This run uses the IHP SG13G2 PDK with a modified .lib file. The gates' delay, capacitance and power values were changed, so the results differ from those of the original IHP SG13G2. The other PDK files (.lef, .gds, wire RC) are unchanged.

**src/rtl/pir_emulator.sv**
```systemverilog
// Behavioural PIR sensor model: warm-up lockout, hold time, optional retrigger, post-hold block.
// Define PIR_EVT_SYNC_EN to pass motion_evt through a 2-flop synchroniser.
module pir_emulator #(
    parameter int unsigned HOLD_CYCLES   = 50_000_000,
    parameter int unsigned BLOCK_CYCLES  = 25_000_000,
    parameter int unsigned WARMUP_CYCLES = 100_000_000
) (
    input  logic       clk,
    input  logic       rst_n,
    input  logic       motion_evt,
    input  logic       retrig_mode,
    output logic       pir_out,
    output logic [1:0] state_o,
    output logic [7:0] trig_count
);

    localparam int unsigned MAX_HB = (HOLD_CYCLES > BLOCK_CYCLES) ? HOLD_CYCLES : BLOCK_CYCLES;
    localparam int unsigned MAX_P  = (MAX_HB > WARMUP_CYCLES) ? MAX_HB : WARMUP_CYCLES;
    localparam int unsigned CW     = $clog2(MAX_P) + 1;

    localparam logic [CW-1:0] HOLD_LD  = CW'(HOLD_CYCLES - 1);
    localparam logic [CW-1:0] BLOCK_LD = (BLOCK_CYCLES == 0) ? '0 : CW'(BLOCK_CYCLES - 1);
    localparam logic [CW-1:0] WARM_LD  = (WARMUP_CYCLES == 0) ? '0 : CW'(WARMUP_CYCLES - 1);
    localparam bit            NO_BLOCK = (BLOCK_CYCLES == 0);

    typedef enum logic [1:0] {
        S_WARMUP = 2'b00,
        S_IDLE   = 2'b01,
        S_HOLD   = 2'b10,
        S_BLOCK  = 2'b11
    } state_t;

    localparam state_t RST_STATE = (WARMUP_CYCLES == 0) ? S_IDLE : S_WARMUP;

    state_t        state, state_d;
    logic [CW-1:0] cnt, cnt_d;
    logic          trig;
    logic          evt_s;

`ifdef PIR_EVT_SYNC_EN
    logic [1:0] evt_sync;

    // Two-flop synchroniser for the asynchronous stimulus
    always_ff @(posedge clk or negedge rst_n) begin
        if (!rst_n) begin
            evt_sync <= 2'b00;
        end else begin
            evt_sync <= {evt_sync[0], motion_evt};
        end
    end

    assign evt_s = evt_sync[1];
`else
    assign evt_s = motion_evt;
`endif

    // State, shared down-counter and registered outputs
    always_ff @(posedge clk or negedge rst_n) begin
        if (!rst_n) begin
            state      <= RST_STATE;
            cnt        <= WARM_LD;
            pir_out    <= 1'b0;
            trig_count <= 8'd0;
        end else begin
            state   <= state_d;
            cnt     <= cnt_d;
            pir_out <= (state_d == S_HOLD);
            if (trig) begin
                trig_count <= trig_count + 8'd1;
            end
        end
    end

    // Next-state and counter control
    always_comb begin
        state_d = state;
        cnt_d   = cnt;
        trig    = 1'b0;
        case (state)
            S_WARMUP, S_BLOCK: begin
                if (cnt == '0) begin
                    state_d = S_IDLE;
                end else begin
                    cnt_d = cnt - CW'(1);
                end
            end
            S_IDLE: begin
                if (evt_s) begin
                    state_d = S_HOLD;
                    cnt_d   = HOLD_LD;
                    trig    = 1'b1;
                end
            end
            S_HOLD: begin
                if (retrig_mode && evt_s) begin
                    cnt_d = HOLD_LD;
                end else if (cnt == '0) begin
                    if (NO_BLOCK) begin
                        state_d = S_IDLE;
                    end else begin
                        state_d = S_BLOCK;
                        cnt_d   = BLOCK_LD;
                    end
                end else begin
                    cnt_d = cnt - CW'(1);
                end
            end
            default: state_d = S_IDLE;
        endcase
    end

    assign state_o = state;

endmodule

```
**config.mk**
```make
export PLATFORM = ihp-sg13g2
export DESIGN_NAME = pir_emulator
export DESIGN_NICKNAME = d
export VERILOG_FILES = /design/src/rtl/pir_emulator.sv
export SDC_FILE = /design/constraint.sdc
export NUM_CORES = 1
export LEC_CHECK = 0
export BUFFER_PORTS_ARGS = -buffer_cell sg13g2_buf_4
export CORE_MARGIN = 20
export CORE_UTILIZATION = 65
export CTS_CLUSTER_DIAMETER = 200
export DETAILED_ROUTE_END_ITERATION = 6
export LIB_FILES = /design/modified/sg13g2_stdcell_typ_1p20V_25C.lib
export MAX_ROUTING_LAYER = Metal4
export PLACE_DENSITY = 0.95
export SYNTH_ARGS = -nofsm -noshare
export SYNTH_HDL_FRONTEND = slang
export SYNTH_SLANG_ARGS = --single-unit
```
**constraint.sdc**
```tcl
create_clock -name clk -period 3.6 [get_ports clk]
set_clock_uncertainty 0.05 [all_clocks]
set_input_delay 0.36 -clock clk [delete_from_list [all_inputs] [get_ports clk]]
set_output_delay 0.36 -clock clk [all_outputs]
set_load 0.1 [all_outputs]
```
**ihp-sg13g2_excerpts/config.mk**
```make
# Some lines of ihp-sg13g2/config.mk
# A value set with ?= is a default, which the design's own settings replace.
export DONT_USE_CELLS += \
sg13g2_lgcp_1 \
sg13g2_sighold \
sg13g2_slgcp_1 \
sg13g2_dfrbp_2
export CORE_MARGIN ?= 17.5
export PLACE_DENSITY ?= 0.65
export MIN_ROUTING_LAYER    ?= Metal2
export MAX_ROUTING_LAYER    ?= Metal5
```
**ihp-sg13g2_excerpts/tech.lef**
```lef
# Some lines of ihp-sg13g2/lef/sg13g2_tech.lef
LAYER Metal2
  TYPE ROUTING ;
  DIRECTION VERTICAL ;
  PITCH 0.48 ;
  WIDTH 0.20 ;
END Metal2
LAYER Metal3
  TYPE ROUTING ;
  DIRECTION HORIZONTAL ;
  PITCH 0.42 ;
  WIDTH 0.20 ;
END Metal3
LAYER Metal4
  TYPE ROUTING ;
  DIRECTION VERTICAL ;
  PITCH 0.48 ;
  WIDTH 0.20 ;
END Metal4
LAYER Metal5
  TYPE ROUTING ;
  DIRECTION HORIZONTAL ;
  PITCH 0.42 ;
  WIDTH 0.20 ;
END Metal5
# Some lines of ihp-sg13g2/lef/sg13g2_stdcell.lef
SITE CoreSite
  CLASS CORE ;
  SIZE 0.48 BY 3.78 ;
END CoreSite
```
**ihp-sg13g2_excerpts/setRC.tcl**
```tcl
# Some lines of ihp-sg13g2/setRC.tcl
# Resistance in kohm and capacitance in pF, per um of wire. Final timing uses extracted values instead.
set_layer_rc -layer Metal2 -resistance 2.53519E-03 -capacitance 1.69121E-04
set_layer_rc -layer Metal3 -resistance 1.54329E-03 -capacitance 1.82832E-04
set_layer_rc -layer Metal4 -resistance 6.31424E-04 -capacitance 1.66454E-04
set_layer_rc -layer Metal5 -resistance 6.84051E-04 -capacitance 8.57431E-05
set_wire_rc -signal -resistance 2.07259E-03 -capacitance 1.73072E-04
set_wire_rc -clock -resistance 2.48603E-03 -capacitance 1.44812E-04
```
**ihp-sg13g2_excerpts/modified/cells.lib**
```liberty
/* modified .lib (not the original values) */
/* Excerpt of the modified library that the flow read. It holds, for a selection of cell families,
   the type with the most total area after synthesis (run 1). Some cells of the worst setup path
   after synthesis (run 1) are included. Some of that path's arcs have their delay table, with only
   the index points near the path's slews and loads. Of an arc's conditions, only those that set its
   delay on the path are kept. The other tables are samples, cut to their first index points.
   Everything else is left out. */
/* /design/modified/sg13g2_stdcell_typ_1p20V_25C.lib (modified) */
library (sg13g2_stdcell_typ_1p20V_25C) {
  delay_model : table_lookup;
  capacitive_load_unit (1,pf);
  leakage_power_unit : "1pW";
  time_unit : "1ns";
  voltage_unit : "1V";
  input_threshold_pct_fall : 50;
  input_threshold_pct_rise : 50;
  nom_voltage : 1.2;
  output_threshold_pct_fall : 50;
  output_threshold_pct_rise : 50;
  slew_lower_threshold_pct_fall : 20;
  slew_lower_threshold_pct_rise : 20;
  slew_upper_threshold_pct_fall : 80;
  slew_upper_threshold_pct_rise : 80;
  power_lut_template (POWER_7x7ds1) {
    variable_1 : input_transition_time;
    variable_2 : total_output_net_capacitance;
  }
  lu_table_template (TIMING_DELAY_7x7ds1) {
    variable_1 : input_net_transition;
    variable_2 : total_output_net_capacitance;
  }
  power_lut_template (passive_POWER_7x1ds1) {
    variable_1 : input_transition_time;
  }
  cell (sg13g2_a21o_1) {
    area : 12.7008;
    pin (X) {
      direction : "output";
      function : "((A1*A2)+B1)";
      timing () {
        related_pin : "B1";
        timing_sense : positive_unate;
        timing_type : combinational;
        when : "(A1 * !A2)";
        cell_fall (TIMING_DELAY_7x7ds1) {
          index_1 ("0.0186, 0.0966, 0.174");
          index_2 ("0.001, 0.0234, 0.039");
          values ( \
            "0.0630981, 0.108327, 0.133491", \
            "0.085785, 0.131274, 0.156661", \
            "0.102311, 0.148863, 0.174385" \
          );
        }
      }
    }
    pin (A1) {
      direction : "input";
      capacitance : 0.00274476;
      rise_capacitance : 0.00273708;
      fall_capacitance : 0.00275244;
    }
    pin (A2) {
      direction : "input";
      capacitance : 0.00283541;
      rise_capacitance : 0.0028799;
      fall_capacitance : 0.00279091;
    }
    pin (B1) {
      direction : "input";
      capacitance : 0.00265795;
      rise_capacitance : 0.00272292;
      fall_capacitance : 0.00259298;
    }
  }
  cell (sg13g2_a21oi_1) {
    area : 9.072;
    cell_leakage_power : 122.49;
    pin (Y) {
      direction : "output";
      function : "!((A1*A2)+B1)";
      internal_power () {
        related_pin : "B1";
        rise_power (POWER_7x7ds1) {
          index_1 ("0.0186, 0.0966, 0.174");
          index_2 ("0.001, 0.0234");
          values ( \
            "0.00200635, 0.00240666", \
            "0.00195317, 0.00218401", \
            "0.00209094, 0.00211552" \
          );
        }
      }
    }
    pin (A1) {
      direction : "input";
      capacitance : 0.00304406;
      rise_capacitance : 0.00301578;
      fall_capacitance : 0.00307234;
    }
    pin (A2) {
      direction : "input";
      capacitance : 0.00307998;
      rise_capacitance : 0.00312678;
      fall_capacitance : 0.00303319;
    }
    pin (B1) {
      direction : "input";
      capacitance : 0.00290707;
      rise_capacitance : 0.00297829;
      fall_capacitance : 0.00283587;
    }
  }
  cell (sg13g2_and4_1) {
    area : 14.5152;
    cell_leakage_power : 109.374;
    pin (X) {
      direction : "output";
      function : "(A*B*C*D)";
      timing () {
        related_pin : "A";
        timing_sense : positive_unate;
        timing_type : combinational;
        cell_rise (TIMING_DELAY_7x7ds1) {
          index_1 ("0.0186, 0.0966");
          index_2 ("0.001, 0.0234");
          values ( \
            "0.100129, 0.173052", \
            "0.126597, 0.200123" \
          );
        }
      }
    }
    pin (A) {
      direction : "input";
      capacitance : 0.00296221;
      rise_capacitance : 0.0029455;
      fall_capacitance : 0.00297893;
    }
    pin (B) {
      direction : "input";
      capacitance : 0.00311974;
      rise_capacitance : 0.00316282;
      fall_capacitance : 0.00307664;
    }
    pin (C) {
      direction : "input";
      capacitance : 0.00311399;
      rise_capacitance : 0.00316871;
      fall_capacitance : 0.00305926;
    }
    pin (D) {
      direction : "input";
      capacitance : 0.00312394;
      rise_capacitance : 0.00319046;
      fall_capacitance : 0.0030574;
    }
  }
  cell (sg13g2_buf_1) {
    area : 7.2576;
    cell_leakage_power : 94.8726;
    pin (X) {
      direction : "output";
      function : "A";
      timing () {
        related_pin : "A";
        timing_sense : positive_unate;
        timing_type : combinational;
        cell_rise (TIMING_DELAY_7x7ds1) {
          index_1 ("0.0186, 0.0966, 0.174");
          index_2 ("0.001, 0.0234");
          values ( \
            "0.0387667, 0.0899457", \
            "0.06472, 0.116398", \
            "0.0809546, 0.133208" \
          );
        }
      }
    }
    pin (A) {
      direction : "input";
      capacitance : 0.00316875;
      rise_capacitance : 0.00320982;
      fall_capacitance : 0.00312767;
    }
  }
  cell (sg13g2_dfrbpq_1) {
    area : 48.9888;
    cell_leakage_power : 423.728;
    pin (Q) {
      direction : "output";
      function : "IQ";
      timing () {
        related_pin : "CLK";
        timing_sense : non_unate;
        timing_type : rising_edge;
        cell_rise (TIMING_DELAY_7x7ds1) {
          index_1 ("0.0186, 0.0966, 0.174");
          index_2 ("0.0648, 0.108, 0.18");
          values ( \
            "0.393988, 0.533852, 0.766889", \
            "0.438336, 0.578292, 0.811478", \
            "0.468201, 0.608115, 0.841208" \
          );
        }
      }
    }
    pin (CLK) {
      direction : "input";
      capacitance : 0.00268659;
      rise_capacitance : 0.00288027;
      fall_capacitance : 0.00246063;
      internal_power () {
        rise_power (passive_POWER_7x1ds1) {
          index_1 ("0.0186, 0.0966");
          values ( \
            "0.0111573, 0.0107671" \
          );
        }
      }
    }
    pin (D) {
      direction : "input";
      capacitance : 0.00137703;
      rise_capacitance : 0.00136724;
      fall_capacitance : 0.00138683;
    }
    pin (RESET_B) {
      direction : "input";
      capacitance : 0.00493406;
      rise_capacitance : 0.00494369;
      fall_capacitance : 0.00492603;
    }
    ff (IQ,IQN) {
      clear : "RESET_B'";
      clocked_on : "CLK";
      next_state : "D";
    }
  }
  cell (sg13g2_inv_1) {
    area : 5.4432;
    cell_leakage_power : 76.8639;
    pin (Y) {
      direction : "output";
      function : "!(A)";
      timing () {
        related_pin : "A";
        timing_sense : negative_unate;
        timing_type : combinational;
        cell_fall (TIMING_DELAY_7x7ds1) {
          index_1 ("0.6408, 1.263");
          index_2 ("0.001, 0.0234");
          values ( \
            "0.0776123, 0.261406", \
            "0.100505, 0.359488" \
          );
        }
      }
    }
    pin (A) {
      direction : "input";
      capacitance : 0.00278143;
      rise_capacitance : 0.00283162;
      fall_capacitance : 0.00273124;
    }
  }
  cell (sg13g2_mux2_1) {
    area : 18.144;
    cell_leakage_power : 266.046;
    pin (X) {
      direction : "output";
      function : "(!S*A0)+(S*A1)";
      timing () {
        related_pin : "A0";
        timing_sense : positive_unate;
        timing_type : combinational;
        cell_rise (TIMING_DELAY_7x7ds1) {
          index_1 ("0.0186, 0.0966");
          index_2 ("0.001, 0.0234, 0.039");
          values ( \
            "0.0948702, 0.179673, 0.232977", \
            "0.137516, 0.222718, 0.276138" \
          );
        }
      }
    }
    pin (A0) {
      direction : "input";
      capacitance : 0.00308641;
      rise_capacitance : 0.00313354;
      fall_capacitance : 0.00303927;
    }
    pin (A1) {
      direction : "input";
      capacitance : 0.00320192;
      rise_capacitance : 0.00324886;
      fall_capacitance : 0.00315498;
    }
    pin (S) {
      direction : "input";
      capacitance : 0.00560584;
      rise_capacitance : 0.00565721;
      fall_capacitance : 0.00555447;
    }
  }
  cell (sg13g2_nand2_1) {
    area : 7.2576;
    cell_leakage_power : 71.4961;
    pin (Y) {
      direction : "output";
      function : "!(A*B)";
    }
    pin (A) {
      direction : "input";
      capacitance : 0.00392486;
      rise_capacitance : 0.00398159;
      fall_capacitance : 0.00386814;
    }
    pin (B) {
      direction : "input";
      capacitance : 0.00405024;
      rise_capacitance : 0.0042106;
      fall_capacitance : 0.00388987;
    }
  }
  cell (sg13g2_nand4_1) {
    area : 10.8864;
    pin (Y) {
      direction : "output";
      function : "!(A*B*C*D)";
      timing () {
        related_pin : "D";
        timing_sense : negative_unate;
        timing_type : combinational;
        cell_fall (TIMING_DELAY_7x7ds1) {
          index_1 ("0.0966, 0.174");
          index_2 ("0.001, 0.0234, 0.039");
          values ( \
            "0.0848593, 0.226188, 0.322058", \
            "0.09867, 0.24448, 0.34077" \
          );
        }
      }
    }
    pin (A) {
      direction : "input";
      capacitance : 0.0039046;
      rise_capacitance : 0.00394736;
      fall_capacitance : 0.00386183;
    }
    pin (B) {
      direction : "input";
      capacitance : 0.00409406;
      rise_capacitance : 0.00422549;
      fall_capacitance : 0.00396262;
    }
    pin (C) {
      direction : "input";
      capacitance : 0.00411954;
      rise_capacitance : 0.00426825;
      fall_capacitance : 0.00397082;
    }
    pin (D) {
      direction : "input";
      capacitance : 0.0040791;
      rise_capacitance : 0.00424493;
      fall_capacitance : 0.00391329;
    }
  }
  cell (sg13g2_nor2_1) {
    area : 7.2576;
    cell_leakage_power : 75.4604;
    pin (Y) {
      direction : "output";
      function : "!(A+B)";
    }
    pin (A) {
      direction : "input";
      capacitance : 0.00331434;
      rise_capacitance : 0.00328328;
      fall_capacitance : 0.00334541;
    }
    pin (B) {
      direction : "input";
      capacitance : 0.00318178;
      rise_capacitance : 0.00326212;
      fall_capacitance : 0.00310142;
    }
  }
  cell (sg13g2_nor3_1) {
    area : 9.072;
    pin (Y) {
      direction : "output";
      function : "!(A+B+C)";
      timing () {
        related_pin : "B";
        timing_sense : negative_unate;
        timing_type : combinational;
        cell_fall (TIMING_DELAY_7x7ds1) {
          index_1 ("0.0186, 0.0966, 0.174");
          index_2 ("0.001, 0.0234");
          values ( \
            "0.030917, 0.0867961", \
            "0.0627492, 0.139459", \
            "0.0806662, 0.179337" \
          );
        }
      }
    }
    pin (A) {
      direction : "input";
      capacitance : 0.00328197;
      rise_capacitance : 0.00323744;
      fall_capacitance : 0.00332648;
    }
    pin (B) {
      direction : "input";
      capacitance : 0.00329426;
      rise_capacitance : 0.00328379;
      fall_capacitance : 0.00330475;
    }
    pin (C) {
      direction : "input";
      capacitance : 0.00315965;
      rise_capacitance : 0.00324404;
      fall_capacitance : 0.00307526;
    }
  }
  cell (sg13g2_o21ai_1) {
    area : 9.072;
    cell_leakage_power : 127.906;
    pin (Y) {
      direction : "output";
      function : "!((A1+A2)*B1)";
      timing () {
        related_pin : "A1";
        timing_sense : negative_unate;
        timing_type : combinational;
        cell_rise (TIMING_DELAY_7x7ds1) {
          index_1 ("0.0186, 0.0966, 0.174");
          index_2 ("0.001, 0.0234");
          values ( \
            "0.0661731, 0.221391", \
            "0.0943948, 0.253472", \
            "0.112745, 0.280927" \
          );
        }
      }
      internal_power () {
        related_pin : "B1";
        rise_power (POWER_7x7ds1) {
          index_1 ("0.0186, 0.0966");
          index_2 ("0.001, 0.0234");
          values ( \
            "0.00155353, 0.00202463", \
            "0.00141284, 0.00180812" \
          );
        }
      }
    }
    pin (A1) {
      direction : "input";
      capacitance : 0.00340527;
      rise_capacitance : 0.00349882;
      fall_capacitance : 0.00331171;
    }
    pin (A2) {
      direction : "input";
      capacitance : 0.00337401;
      rise_capacitance : 0.00356282;
      fall_capacitance : 0.0031852;
    }
    pin (B1) {
      direction : "input";
      capacitance : 0.00324173;
      rise_capacitance : 0.00333262;
      fall_capacitance : 0.00315084;
    }
  }
  cell (sg13g2_or2_1) {
    area : 9.072;
    cell_leakage_power : 67.788;
    pin (X) {
      direction : "output";
      function : "(A+B)";
      timing () {
        related_pin : "A";
        timing_sense : positive_unate;
        timing_type : combinational;
        cell_rise (TIMING_DELAY_7x7ds1) {
          index_1 ("0.0186, 0.0966, 0.174");
          index_2 ("0.001, 0.0234");
          values ( \
            "0.06764, 0.146809", \
            "0.112236, 0.192034", \
            "0.140996, 0.221837" \
          );
        }
      }
    }
    pin (A) {
      direction : "input";
      capacitance : 0.00316;
      rise_capacitance : 0.0031479;
      fall_capacitance : 0.00317208;
    }
    pin (B) {
      direction : "input";
      capacitance : 0.00294031;
      rise_capacitance : 0.00300667;
      fall_capacitance : 0.00287395;
    }
  }
  cell (sg13g2_xnor2_1) {
    area : 14.5152;
    cell_leakage_power : 216.191;
    pin (Y) {
      direction : "output";
      function : "!(A^B)";
      timing () {
        related_pin : "A";
        timing_sense : non_unate;
        timing_type : combinational;
        cell_rise (TIMING_DELAY_7x7ds1) {
          index_1 ("0.0186, 0.0966");
          index_2 ("0.001, 0.0234, 0.039");
          values ( \
            "0.0391652, 0.134219, 0.19897", \
            "0.0589952, 0.15738, 0.222393" \
          );
        }
      }
    }
    pin (A) {
      direction : "input";
      capacitance : 0.00624019;
      rise_capacitance : 0.00627703;
      fall_capacitance : 0.00620335;
    }
    pin (B) {
      direction : "input";
      capacitance : 0.00564802;
      rise_capacitance : 0.00567167;
      fall_capacitance : 0.00562438;
    }
  }
}
```
# results with the modified .lib
* Yosys cells after proc, flatten, opt, wreduce, memory -nomap -nowiden *
Cells that the tools add are included.

operators by class
  add/sub/neg operators = 2
  equality and inequality tests = 6
  reductions and logical operators = 5
  multiplexer cells = 12

operators by type and width
  kind                   count
  $mux 28                4
  $pmux 28 s3            1
  $logic_not 28->1       1
  $sub 28x1->28 const B  1
  $add 8x1->8 const B    1
  $mux 2                 4
  $eq 2x2->1 const B     3
  $pmux 2 s3             1
  $ne 2x2->1 const B     2
  $eq 2x1->1 const B     1
  $logic_not 2->1        1
  $mux 1                 2
  $reduce_and 2->1       1
  $reduce_or 2->1        1
  $logic_and 1x1->1      1

word-level totals
  logic and storage cells = 29
  bits of input ports = 4
  flip-flop bits (word level) = 39

* Logic depth before layout (Yosys ltp) *
Gate-level depths: netlist (run 1).

  depth after elaboration = 5
  mapped depth = 9
  gate-level depth less buffers = 6

* Least setup slack after synthesis (run 1) *
OpenSTA, ideal clock, no wires.

  kind = flip-flop to flip-flop
  start point = register state[0] (netlist: state_o[0])
  end point = register cnt[11]
  cell stages (with the launch flop) = 9
  slack = 1.869 ns
  path buffers = 2
  data arrival time = 1.544 ns
  cell sequence = dfrbpq_1 inv_1 nor4_1 nand4_1 a22oi_1 buf_1 buf_2 nor3_1 a21o_1

between the ends
  cells in the longest elaborated chain, start to end = 4
  elaborated cells on any way between the ends = 9

ends and longest elaborated chain
  item                                                  RTL line  text
  start: declaration                                    35        state_t state, state_d;
  start signal: assignment                              65        state <= state_d;
  $eq 2x2->1 / $logic_not 2->1 (equally long branches)  79        case (state)
  $reduce_or 2->1                                       79
  $ne 2x2->1 (no line)                                  -
  $reduce_and 2->1 (no line)                            -
  end signal: assignment                                66        cnt <= cnt_d;
  end: declaration                                      36        logic [CW-1:0] cnt, cnt_d;

Several ways; a longest one is shown, not always the timed one.
A chain may end at the register's enable or synchronous reset.

* Final worst setup path (run 1) *
  start point = register cnt[0]
  end point = register cnt[0]

between the ends
  cells in the longest elaborated chain, start to end = 4
  elaborated cells on any way between the ends = 8

ends and longest elaborated chain
  item                                                      RTL line  text
  $sub 28x1->28 / $logic_not 28->1 (equally long branches)  -
  $mux 28                                                   97        end else if (cnt == '0) begin
  $mux 28                                                   95        if (retrig_mode && evt_s) begin
  $pmux 28 s3                                               79

Several ways; a longest one is shown, not always the timed one. The select of a mux whose other input is x is not followed.

* The excerpt's cells in the synthesized netlist (run 1) *
cells by type
  cell type         count  total area (um2)
  dfrbpq_1          39     1910.6
  o21ai_1           29     263.1
  a21oi_1           17     154.2
  a21o_1            12     152.4
  nor2_1            21     152.4
  nor3_1            15     136.1
  nand2_1           18     130.6
  inv_1             16     87.1
  nand4_1           8      87.1
  and4_1            5      72.6
  mux2_1            4      72.6
  xnor2_1           5      72.6
  or2_1             7      63.5
  buf_1             6      43.5
  other types (15)  56     627.7
  all cells         258    4026.0

* Cell delays on the worst setup path before layout (run 1) *
OpenSTA, ideal clock, no wires.

start of the path
  kind = flip-flop to flip-flop
  launch clock arrival = 0.0000 ns

arcs
  cell type  timing arc  transitions   input slew (ns)  fanout  load (pF)  cell delay (ns)  output arrival (ns)
  dfrbpq_1   CLK -> Q    rise -> rise  0.0000           11      0.1344     0.6086           0.6086
  inv_1      A -> Y      rise -> fall  0.6416           5       0.0165     0.2051           0.8136
  nor4_1     A -> Y      fall -> rise  0.1583           1       0.0042     0.2188           1.0324
  nand4_1    D -> Y      rise -> fall  0.1570           1       0.0030     0.1084           1.1409
  a22oi_1    B2 -> Y     fall -> rise  0.0881           1       0.0032     0.0612           1.2021
  buf_1      A -> X      rise -> rise  0.0501           7       0.0233     0.1004           1.3025
  buf_2      A -> X      rise -> rise  0.0807           10      0.0329     0.1056           1.4081
  nor3_1     B -> Y      rise -> fall  0.0610           2       0.0056     0.0621           1.4702
  a21o_1     B1 -> X     fall -> fall  0.0544           1       0.0014     0.0743           1.5445

at the end point
  data arrival time = 1.5445 ns
  required time = 3.4138 ns
  slack = 1.8693 ns

# results with the modified .lib
==> results of run 1 <==
[metal layers]
| layer | up-vias | track usage (%) | wire (um) |
|---|---|---|---|
| Metal1 | 1001 | - | - |
| Metal2 | 865 | 18.09 | 3570 |
| Metal3 | 102 | 10.25 | 2746 |
| Metal4 | 0 | 0.03407 | 440 |
| Metal5 | - | - | 0 |
[through the flow]
step	cell area, sq um	worst slack (ns)	total power, mW	utilization [%]	hold slack, ns
floorplan	4026	1.869	0.6286	-	0.2200
global placement	4260	1.824	0.6429	72.02	0.2310
detailed placement	4260	1.775	0.6445	72.02	0.2442
CTS	4396	1.751	0.8546	74.33	0.2555
global route	4396	1.608	0.8771	74.33	0.2847
finish	4396	1.737	0.8514	74.33	0.2525
[cell usage after synthesis]
master    count  area [sq um]
o21ai_1      29         263.1
mux2_1        4         72.58
a21oi_1      17         154.2
nor2_1       21         152.4
nand3b_1      1         12.70
nor2b_1       4         36.29
and4_1        5         72.58
dfrbpq_1     39          1911
xor2_1        4         58.06
nor3_1       15         136.1
buf_4         2         29.03
or2_1         7         63.50
nand2b_2      1         14.52
inv_1        16         87.09
nor4_2        3         65.32
nand4_1       8         87.09
and3_1        1         12.70
buf_1         6         43.55
buf_2         3         27.22
nand3_1      11         99.79
and2_1        7         63.50
xnor2_1       5         72.58
a221oi_1      5         72.58
a22oi_1       3         32.55
a21o_1       12         152.4
nand2b_1      7         63.50
nor4_1        3         32.66
inv_2         1         7.258
nand2_1      18         130.6
[logic make-up (layout without fill, tap and decap cells)]
| group | Yosys count | count (layout) |
|---|---|---|
| simple gates | 112 | 112 |
| compound gates | 66 | 66 |
| xor+xnor | 9 | 9 |
| buf+inv | 28 | 59 |
| mux | 4 | 4 |
| flops | 39 | 39 |
[state kept, by name (all words and copies together), names as in the netlist]
signal,count
pir_out,1
state_o,2
cnt,28
trig_count,8
[worst register-to-register path: stages, from the launching register on]
cell and delay [ns]:
dfrbpq_1 0.29, nand4_1 0.19, nor4_2 0.39, and4_1 0.23
a221oi_1 0.15, buf_1 0.13, buf_1 0.11, inv_1 0.07
mux2_1 0.13
[layout make-up]
type	instances	area, sq um
sequential	39	1911
inverter	17	94.35
clock buffer	9	130.6
fill	238	1519
timing repair buffer	32	333.9
clock inverter	1	5.443
multi-input combinational	191	1921
[how the worst max path moves through the flow]
stage | start | to | cells after the start | slack (ns)
floorplan | state_o[0]$_DFF_PN0_ | cnt[11]$_DFFE_PN0P_ | 8 | 1.87
global placement | cnt[0]$_DFFE_PN1P_ | cnt[0]$_DFFE_PN1P_ | 8 | 1.82
detailed placement | cnt[0]$_DFFE_PN1P_ | cnt[0]$_DFFE_PN1P_ | 8 | 1.78
CTS | cnt[0]$_DFFE_PN1P_ | cnt[0]$_DFFE_PN1P_ | 8 | 1.75
global route | cnt[0]$_DFFE_PN1P_ | cnt[0]$_DFFE_PN1P_ | 8 | 1.61
finish | cnt[0]$_DFFE_PN1P_ | cnt[0]$_DFFE_PN1P_ | 8 | 1.74
[power groups by stage]
| stage | logic, mW | registers, mW | clock network [mW] |
|---|---|---|---|
| 6_report | 0.0382 | 0.602 | 0.212 |
| 5_1_grt | 0.0420 | 0.603 | 0.232 |
| 4_1_cts | 0.0382 | 0.601 | 0.215 |
| 3_5_place_dp | 0.0377 | 0.607 | 0 |
| 3_3_place_gp | 0.0372 | 0.606 | 0 |
| 2_1_floorplan | 0.0238 | 0.605 | 0 |
==> summary.md, run 1 <==
| Metric | Value |
|---|---|
| Hold Crit Class | `reg -> reg` |
| DR vias | `1,968` |
| GR Util All Layers | `9.538%` |
| Switch share | `14.95%` |
| Hold path endpoint | `cnt[27]$_DFFE_PN0P_` |
| CP required | `3.58 ns` |
| Worst-path fanout max | `7` |
| Core ar. | `0.005915 sq mm` |
| Share of cells above drive strength 1 | `9.689%` |
| Slowest cell delay on critical path | `0.39 ns` |
| Setup TNS | `0 ns` |
| Slew margin rel. | `84.35%` |
| Syn Nets | `262` |
| Measured slew at the worst slew-check pin | `0.3925 ns` |
| Compound-cell area share of the yosys netlist | `16.76%` |
| Final cycle utilization of the critical path | `51.74%` |
| Routed WL per cell | `23.38 um` |
| Simple-gate share of the synthesized area | `25.91%` |
| # IOs | `15` |
| ANT cells | `0` |
| Number of I/O port buffers | `14` |
| DR DRC count | `0` |
| Initial antenna violation count | `0` |
| Initial DRT Pass Iterations | `4` |
| Clock power share | `24.9%` |
| Logic pwr share | `4.5%` |
| Vias in the first global route | `1,827` |
| WHS Path Cells | `2` |
| FF-to-FF End | `cnt[0]$_DFFE_PN1P_` |
| Die area | `0.01409 sq mm` |
| DP Wirelength | `5187 um` |
| Synthesis Warnings | `1` |
| Routed WL | `6757 um` |
| Worst-path cell chain | `nand4_1, nor4_2, and4_1, a221oi_1, buf_1, buf_1, inv_1, mux2_1` |
| Cell Area, Synth | `0.004026 sq mm` |
| Final non-filler cell total | `289` |
| Post-CTS Setup Repair Bufs | `0` |
| Area Growth Syn to Fin | `9.193%` |
| Pleak | `118.7 nW` |
| Pins over their fanout limit | `0` |
| Largest net degree at the start of global routing | `9` |
| Share of power burned in registers | `70.7%` |
| Flop2flop setup slack | `1.74 ns` |
| Post-layout min period | `1.863 ns` |
| Pwr Density | `193.7 mW/mm^2` |
| CTS clk-pin slew, worst paths | `0.03 ns` |
| Final hold violations | `0` |
| Outcome | `completed` |
| Initial DRC Count | `110` |
| Portion of netlist area occupied by mux cells | `1.803%` |
| NumNets Final | `294` |
| Clock Latency Late Sink | `0.18 ns` |
| MaxCap Viol Count | `0` |
| Cts repair resizes | `0` |
| Worst r2r path cells | `8` |
| Die H | `118.7 um` |
| RSZ-0062 raised after global routing | `false` |
| Sink Count | `39` |
| Synth cell types | `29` |
| DP Cell Count | `279` |
| Max IR drop VDD | `0.002748 V` |
| Max clock buf depth | `2` |
| Worst Path Arrival | `1.85 ns` |
| # Taps | `0` |
| Worst path bufs/invs | `3` |
| Switching pwr | `0.1273 mW` |
| Slowest-stage cell, CP | `nor4_2` |
| CP startpoint kind | `flip-flop` |
| Fmax | `0.5368 GHz` |
| CTS buffer count | `9` |
| CP Class | `reg -> reg` |
| Worst Min Path Start | `cnt[27]$_DFFE_PN0P_` |
| Initial Util | `68.07%` |
| Most common cell after layout, fill and taps aside | `dfrbpq_1` |
| GP Congestion | `0.5666` |
| R2r startpoint | `cnt[0]$_DFFE_PN1P_` |
| Xor/xnor share of the synthesized area | `3.245%` |
| CP dominant cell by count | `buf_1` |
| Row count | `20` |
| Pint | `0.7240 mW` |
| Global-route wire length before repair | `10,920 um` |
| # setup viols final | `0` |
| Register area share after synthesis | `47.46%` |
| Vias/cell | `6.810` |
| Antenna viol nets, final | `0` |
| Commonest non-fill, non-tap cells in the layout | `dfrbpq_1 (39), o21ai_1 (29), buf_4 (23)` |
| Slew Limit Fails | `0` |
| Post-Syn Instances | `258` |
| Hold Buf Count CTS | `0` |
| CTS tree | `built` |
| Crit. End Element | `flip-flop` |
| Largest family of logic cells by synthesized area | `simple AND/OR/NAND/NOR gates` |
| Grt ovf | `0` |
| Syn_area_per_cell | `15.61 sq um` |
| CP delay by family, top | `simple AND/OR/NAND/NOR gates` |
| Post-synthesis register bit count | `39` |
| Die Width | `118.7 um` |
| CTS root buf | `buf_4` |
| CTS H-tree depth | `3` |
Note: power is estimated with default switching activity, not from simulation.
==> run 2: changes to the inputs <==
Settings changed: CORE_UTILIZATION 65 to 60, PLACE_DENSITY 0.95 to 0.93.
Clock period 3.6 ns to 1.88 ns, I/O delays scaled along.
# results with the modified .lib
==> summary.md, run 2 (same netlist as run 1, synthesis figures left out) <==
| Metric | Value |
|---|---|
| Outcome | `completed` |
| MaxCap Viol Count | `0` |
| Max IR drop VDD | `0.003222 V` |
| Worst Path Arrival | `1.71 ns` |
| # setup viols final | `0` |
| Final core occ | `72.35%` |
| CP Class | `reg -> reg` |
| Slew Limit Fails | `0` |
| Pint | `1.387 mW` |
| Setup TNS | `0 ns` |
| Crit. End Element | `flip-flop` |
| Die area | `0.01486 sq mm` |
| Final hold violations | `0` |
| Sink Count | `39` |
| Final cycle utilization of the critical path | `92.69%` |
| Switching pwr | `0.2489 mW` |
| Largest net degree at the start of global routing | `9` |
| GP Congestion | `0.5665` |
| DR DRC count | `0` |
| Hold Buf Count CTS | `0` |
| Routed WL | `7281 um` |
| Pleak | `121.2 nW` |
| Initial Util | `65.26%` |
| CTS H-tree depth | `3` |
| Max reg flops | `28` |
| # Taps | `0` |
| Die Width | `121.9 um` |
| CTS tree | `built` |
| Global-route wire length before repair | `11,940 um` |
| Switch share | `15.22%` |
| Share of cells above drive strength 1 | `9.732%` |
| GR Util All Layers | `10.02%` |
| Slew margin rel. | `82.11%` |
| Routed WL per cell | `24.43 um` |
| CP startpoint kind | `flip-flop` |
| CTS clk-pin slew, worst paths | `0.03 ns` |
| Pwr Density | `366.5 mW/mm^2` |
| # IOs | `15` |
| CTS buffer count | `9` |
| Number of I/O port buffers | `14` |
| Clock power share | `25.0%` |
| RSZ-0062 raised after global routing | `false` |
| Fmax | `0.5739 GHz` |
| Grt ovf | `0` |
| Die H | `121.9 um` |
| Vias/cell | `6.805` |
| Max clock buf depth | `2` |
| Initial DRC Count | `123` |
| Area Growth Syn to Fin | `10.86%` |
| ANT cells | `0` |
| Vias in the first global route | `1,969` |
| Post-CTS Setup Repair Bufs | `0` |
| Most flop-heavy register | `cnt` |
| Clock Latency Late Sink | `0.18 ns` |
| Measured slew at the worst slew-check pin | `0.4485 ns` |
| Core ar. | `0.006169 sq mm` |
| Hold Crit Class | `in -> reg` |
| NumNets Final | `303` |
| Post-layout min period | `1.743 ns` |
| DP Wirelength | `5551 um` |
| Antenna viol nets, final | `0` |
| Fill cells | `305` |
| Cts repair resizes | `0` |
| Share of power burned in registers | `70.5%` |
| Most common cell after layout, fill and taps aside | `dfrbpq_1` |
| CP required | `1.85 ns` |
| Logic pwr share | `4.5%` |
| Worst-path fanout max | `8` |
| Row count | `20` |
| DR vias | `2,028` |
| CTS root buf | `buf_4` |
| Commonest non-fill, non-tap cells in the layout | `dfrbpq_1 (39), o21ai_1 (29), buf_1 (26)` |
| Initial antenna violation count | `0` |
| Pins over their fanout limit | `0` |
| Initial DRT Pass Iterations | `4` |
-- run 2: final timing paths --
kind                            cells past startpoint                   end  slack, ns                start
worst max-delay path                                9   cnt[19]$_DFFE_PN0P_       0.14   cnt[0]$_DFFE_PN1P_
worst min-delay path                                3  state_o[1]$_DFF_PN0_       0.14           motion_evt
worst max register to register                      9   cnt[19]$_DFFE_PN0P_       0.14   cnt[0]$_DFFE_PN1P_
worst min register to register                      2   cnt[27]$_DFFE_PN0P_       0.26  cnt[27]$_DFFE_PN0P_
max in group asynchronous                           3   cnt[19]$_DFFE_PN0P_       1.19                rst_n
min in group asynchronous                           1  state_o[1]$_DFF_PN0_       0.15                rst_n
-- run 2: cell type report --
| cell class | count | area [sq um] | area share (%) |
|---|---|---|---|
| Multi-Input combinational cell | 191 | 1921 | 43.05 |
| Sequential cell | 39 | 1911 | 42.80 |
| Timing Repair Buffer | 41 | 401.0 | 8.984 |
| Clock buffer | 9 | 130.6 | 2.927 |
| Inverter | 17 | 94.35 | 2.114 |
| Clock inverter | 1 | 5.443 | 0.1220 |
-- run 2: metal layers --
metal | up-vias | track usage, % | part of all wire (%) | wire (um)
Metal3 | 81 | 10.74 | 42 | 3076
Metal1 | 1019 | - | - | -
Metal2 | 928 | 19.10 | 51 | 3724
Metal4 | 0 | 0 | 6.6 | 480
Metal5 | - | - | 0 | 0
-- run 2: power by group through the flow --
| stage | logic [mW] | registers, mW | clock network, mW |
|---|---|---|---|
| after floorplan | 0.0456 | 1.16 | 0 |
| after global placement | 0.0713 | 1.16 | 0 |
| after detailed placement | 0.0727 | 1.16 | 0 |
| after CTS | 0.0735 | 1.15 | 0.413 |
| after global routing | 0.0803 | 1.15 | 0.446 |
| final | 0.0744 | 1.15 | 0.408 |
-- run 2: per-stage QoR --
stage | std cells | power (mW) | setup WS, ns | hold slack (ns) | area (sq um)
floorplan | 258 | 1.204 | 0.1493 | 0.2200 | 4026
global placement | 288 | 1.232 | 0.2890 | 0.2288 | 4327
detailed placement | 288 | 1.235 | 0.1984 | 0.2456 | 4327
CTS | 298 | 1.639 | 0.1732 | 0.1345 | 4463
global route | 298 | 1.680 | 0.04610 | 0.1417 | 4463
finish | 298 | 1.636 | 0.1374 | 0.1392 | 4463
-- run 2: worst max-delay path, cell delays in order (launching register included) --
cell	delay (ns)
dfrbpq_1	0.29
nand4_1	0.19
nor4_2	0.17
buf_1	0.16
buf_1	0.09
nand4_1	0.08
a22oi_1	0.20
buf_1	0.17
nor4_1	0.08
nor3_1	0.10
==> run 3: changes to the inputs <==
Settings changed: CELL_PAD_IN_SITES_DETAIL_PLACEMENT set to 0, CELL_PAD_IN_SITES_GLOBAL_PLACEMENT set to 1, CORE_UTILIZATION 60 to 48.
# results with the modified .lib
==> summary.md, run 3 (same netlist as run 1, synthesis figures left out) <==
| Metric | Value |
|---|---|
| Multi-input logic area | `0.001921 sq mm` |
| DR DRC count | `0` |
| CTS clk-pin slew, worst paths | `0.03 ns` |
| CP startpoint kind | `flip-flop` |
| Vias in the first global route | `1,961` |
| # Taps | `0` |
| CTS root buf | `buf_4` |
| Crit. End Element | `flip-flop` |
| Final hold violations | `0` |
| Pins over their fanout limit | `0` |
| Commonest non-fill, non-tap cells in the layout | `dfrbpq_1 (39), o21ai_1 (29), buf_1 (24)` |
| MaxCap Viol Count | `0` |
| R2r startpoint | `cnt[0]$_DFFE_PN1P_` |
| # setup viols final | `0` |
| Clock Latency Late Sink | `0.18 ns` |
| Initial DRT Pass Iterations | `4` |
| Max IR drop VDD | `0.004151 V` |
| Flop2flop setup slack | `0.14 ns` |
| Worst Min Path Start | `motion_evt` |
| CTS tree | `built` |
| WHS Path Cells | `3` |
| Cts repair resizes | `0` |
| # IOs | `15` |
| Initial Util | `50.78%` |
| ANT cells | `0` |
| Initial DRC Count | `98` |
| Initial antenna violation count | `0` |
| Worst r2r path cells | `10` |
| Measured slew at the worst slew-check pin | `0.3593 ns` |
| Die area | `0.01731 sq mm` |
| Vias/cell | `6.764` |
| CTS buffer count | `9` |
| Hold path endpoint | `state_o[1]$_DFF_PN0_` |
| Routed WL | `7213 um` |
| Slew margin rel. | `85.67%` |
| Area Growth Syn to Fin | `10.73%` |
| CP Class | `reg -> reg` |
| Number of I/O port buffers | `14` |
| Most common cell after layout, fill and taps aside | `dfrbpq_1` |
| Register area | `0.001911 sq mm` |
| GP Congestion | `0.5595` |
| RSZ-0062 raised after global routing | `false` |
| Final core occ | `56.22%` |
| Worst-path fanout max | `8` |
| Die H | `131.6 um` |
| Largest net degree at the start of global routing | `9` |
| DP Cell Count | `284` |
| Antenna viol nets, final | `0` |
| GR Util All Layers | `8.098%` |
| Fmax | `0.5744 GHz` |
| CP required | `1.87 ns` |
| Most flop-heavy register | `cnt` |
| Share of cells above drive strength 1 | `10.10%` |
| Final non-filler cell total | `297` |
| Pwr Density | `368.1 mW/mm^2` |
| FF-to-FF End | `cnt[21]$_DFFE_PN1P_` |
| Fill cells | `455` |
| NumNets Final | `302` |
| Pleak | `228.0 nW` |
| Die Width | `131.6 um` |
| Outcome | `completed` |
| Routed WL per cell | `24.29 um` |
| Slew Limit Fails | `0` |
| Max reg flops | `28` |
| Global-route wire length before repair | `11,510 um` |
| CTS H-tree depth | `3` |
| Max clock buf depth | `2` |
| DP Wirelength | `5415 um` |
| Setup TNS | `0 ns` |
| Post-layout min period | `1.741 ns` |
| DR vias | `2,009` |
| Core ar. | `0.007929 sq mm` |
| Sink Count | `39` |
| Worst Path Arrival | `1.74 ns` |
| Row count | `23` |
| Grt ovf | `0` |
| Hold Crit Class | `in -> reg` |
| Final cycle utilization of the critical path | `92.60%` |
==> run 3: cell types whose count changed in the layout (fill, tap and decap cells not counted), sizes merged <==
cell | before | now
buf | 50 | 49
==> run 3: per-layer routing <==
layer   wire length (um)  vias to the layer above  global-route usage (%)
Metal5                 0                        -                       -
Metal4               268                        0                       0
Metal3              3052                       56                   8.810
Metal2              3892                      932                   15.24
Metal1                 -                     1021                       -
==> run 3: per-stage QoR <==
| stage | total power [mW] | instance area [sq um] | worst slack, ns | hold slack, ns |
|---|---|---|---|---|
| 2_1_floorplan | 1.204 | 4026 | 0.1493 | 0.2200 |
| 3_3_place_gp | 1.232 | 4298 | 0.2137 | 0.2350 |
| 3_5_place_dp | 1.235 | 4298 | 0.1052 | 0.2448 |
| 4_1_cts | 1.645 | 4434 | 0.09336 | 0.1329 |
| 5_1_grt | 1.685 | 4458 | 0.03458 | 0.1283 |
| 6_report | 1.641 | 4458 | 0.1391 | 0.1399 |
==> run 3: worst max path at each step <==
stage | start | end | slack, ns | cells after the start
2_1_floorplan | state_o[0]$_DFF_PN0_ | cnt[11]$_DFFE_PN0P_ | 0.15 | 8
3_3_place_gp | cnt[0]$_DFFE_PN1P_ | cnt[13]$_DFFE_PN1P_ | 0.21 | 9
3_5_place_dp | cnt[0]$_DFFE_PN1P_ | cnt[2]$_DFFE_PN1P_ | 0.11 | 9
4_1_cts | cnt[0]$_DFFE_PN1P_ | cnt[2]$_DFFE_PN1P_ | 0.09 | 9
5_1_grt | cnt[0]$_DFFE_PN1P_ | cnt[2]$_DFFE_PN1P_ | 0.03 | 8
6_report | cnt[0]$_DFFE_PN1P_ | cnt[21]$_DFFE_PN1P_ | 0.14 | 10
==> run 3: layout make-up <==
| class | count | area share (%) |
|---|---|---|
| inverter | 17 | 2.116 |
| clock inverter | 1 | 0.1221 |
| multi-input combinational | 191 | 43.10 |
| sequential | 39 | 42.86 |
| timing repair buffer | 40 | 8.873 |
| clock buffer | 9 | 2.930 |
==> run 3: worst max-delay path: stages (launching register included) <==
cell	delay [ns]
dfrbpq_1	0.29
nand4_1	0.20
nor4_2	0.17
buf_1	0.16
buf_1	0.15
nand4_1	0.11
a22oi_1	0.11
buf_1	0.10
buf_1	0.09
nor3_1	0.06
or2_1	0.12
==> run 3: repair_timing <==
action                                  4_1_cts  5_1_grt
endpoints found under the setup margin        0        4
setup buffers                                 0        3
hold buffers                                  0        0
==> run 3: where the power goes <==
part | internal [mW] | total [mW] | switching (mW)
sequential | 1.13 | 1.15 | 0.0189
clock | 0.220 | 0.412 | 0.191
combinational | 0.0354 | 0.0774 | 0.0420
total | 1.39 | 1.64 | 0.252
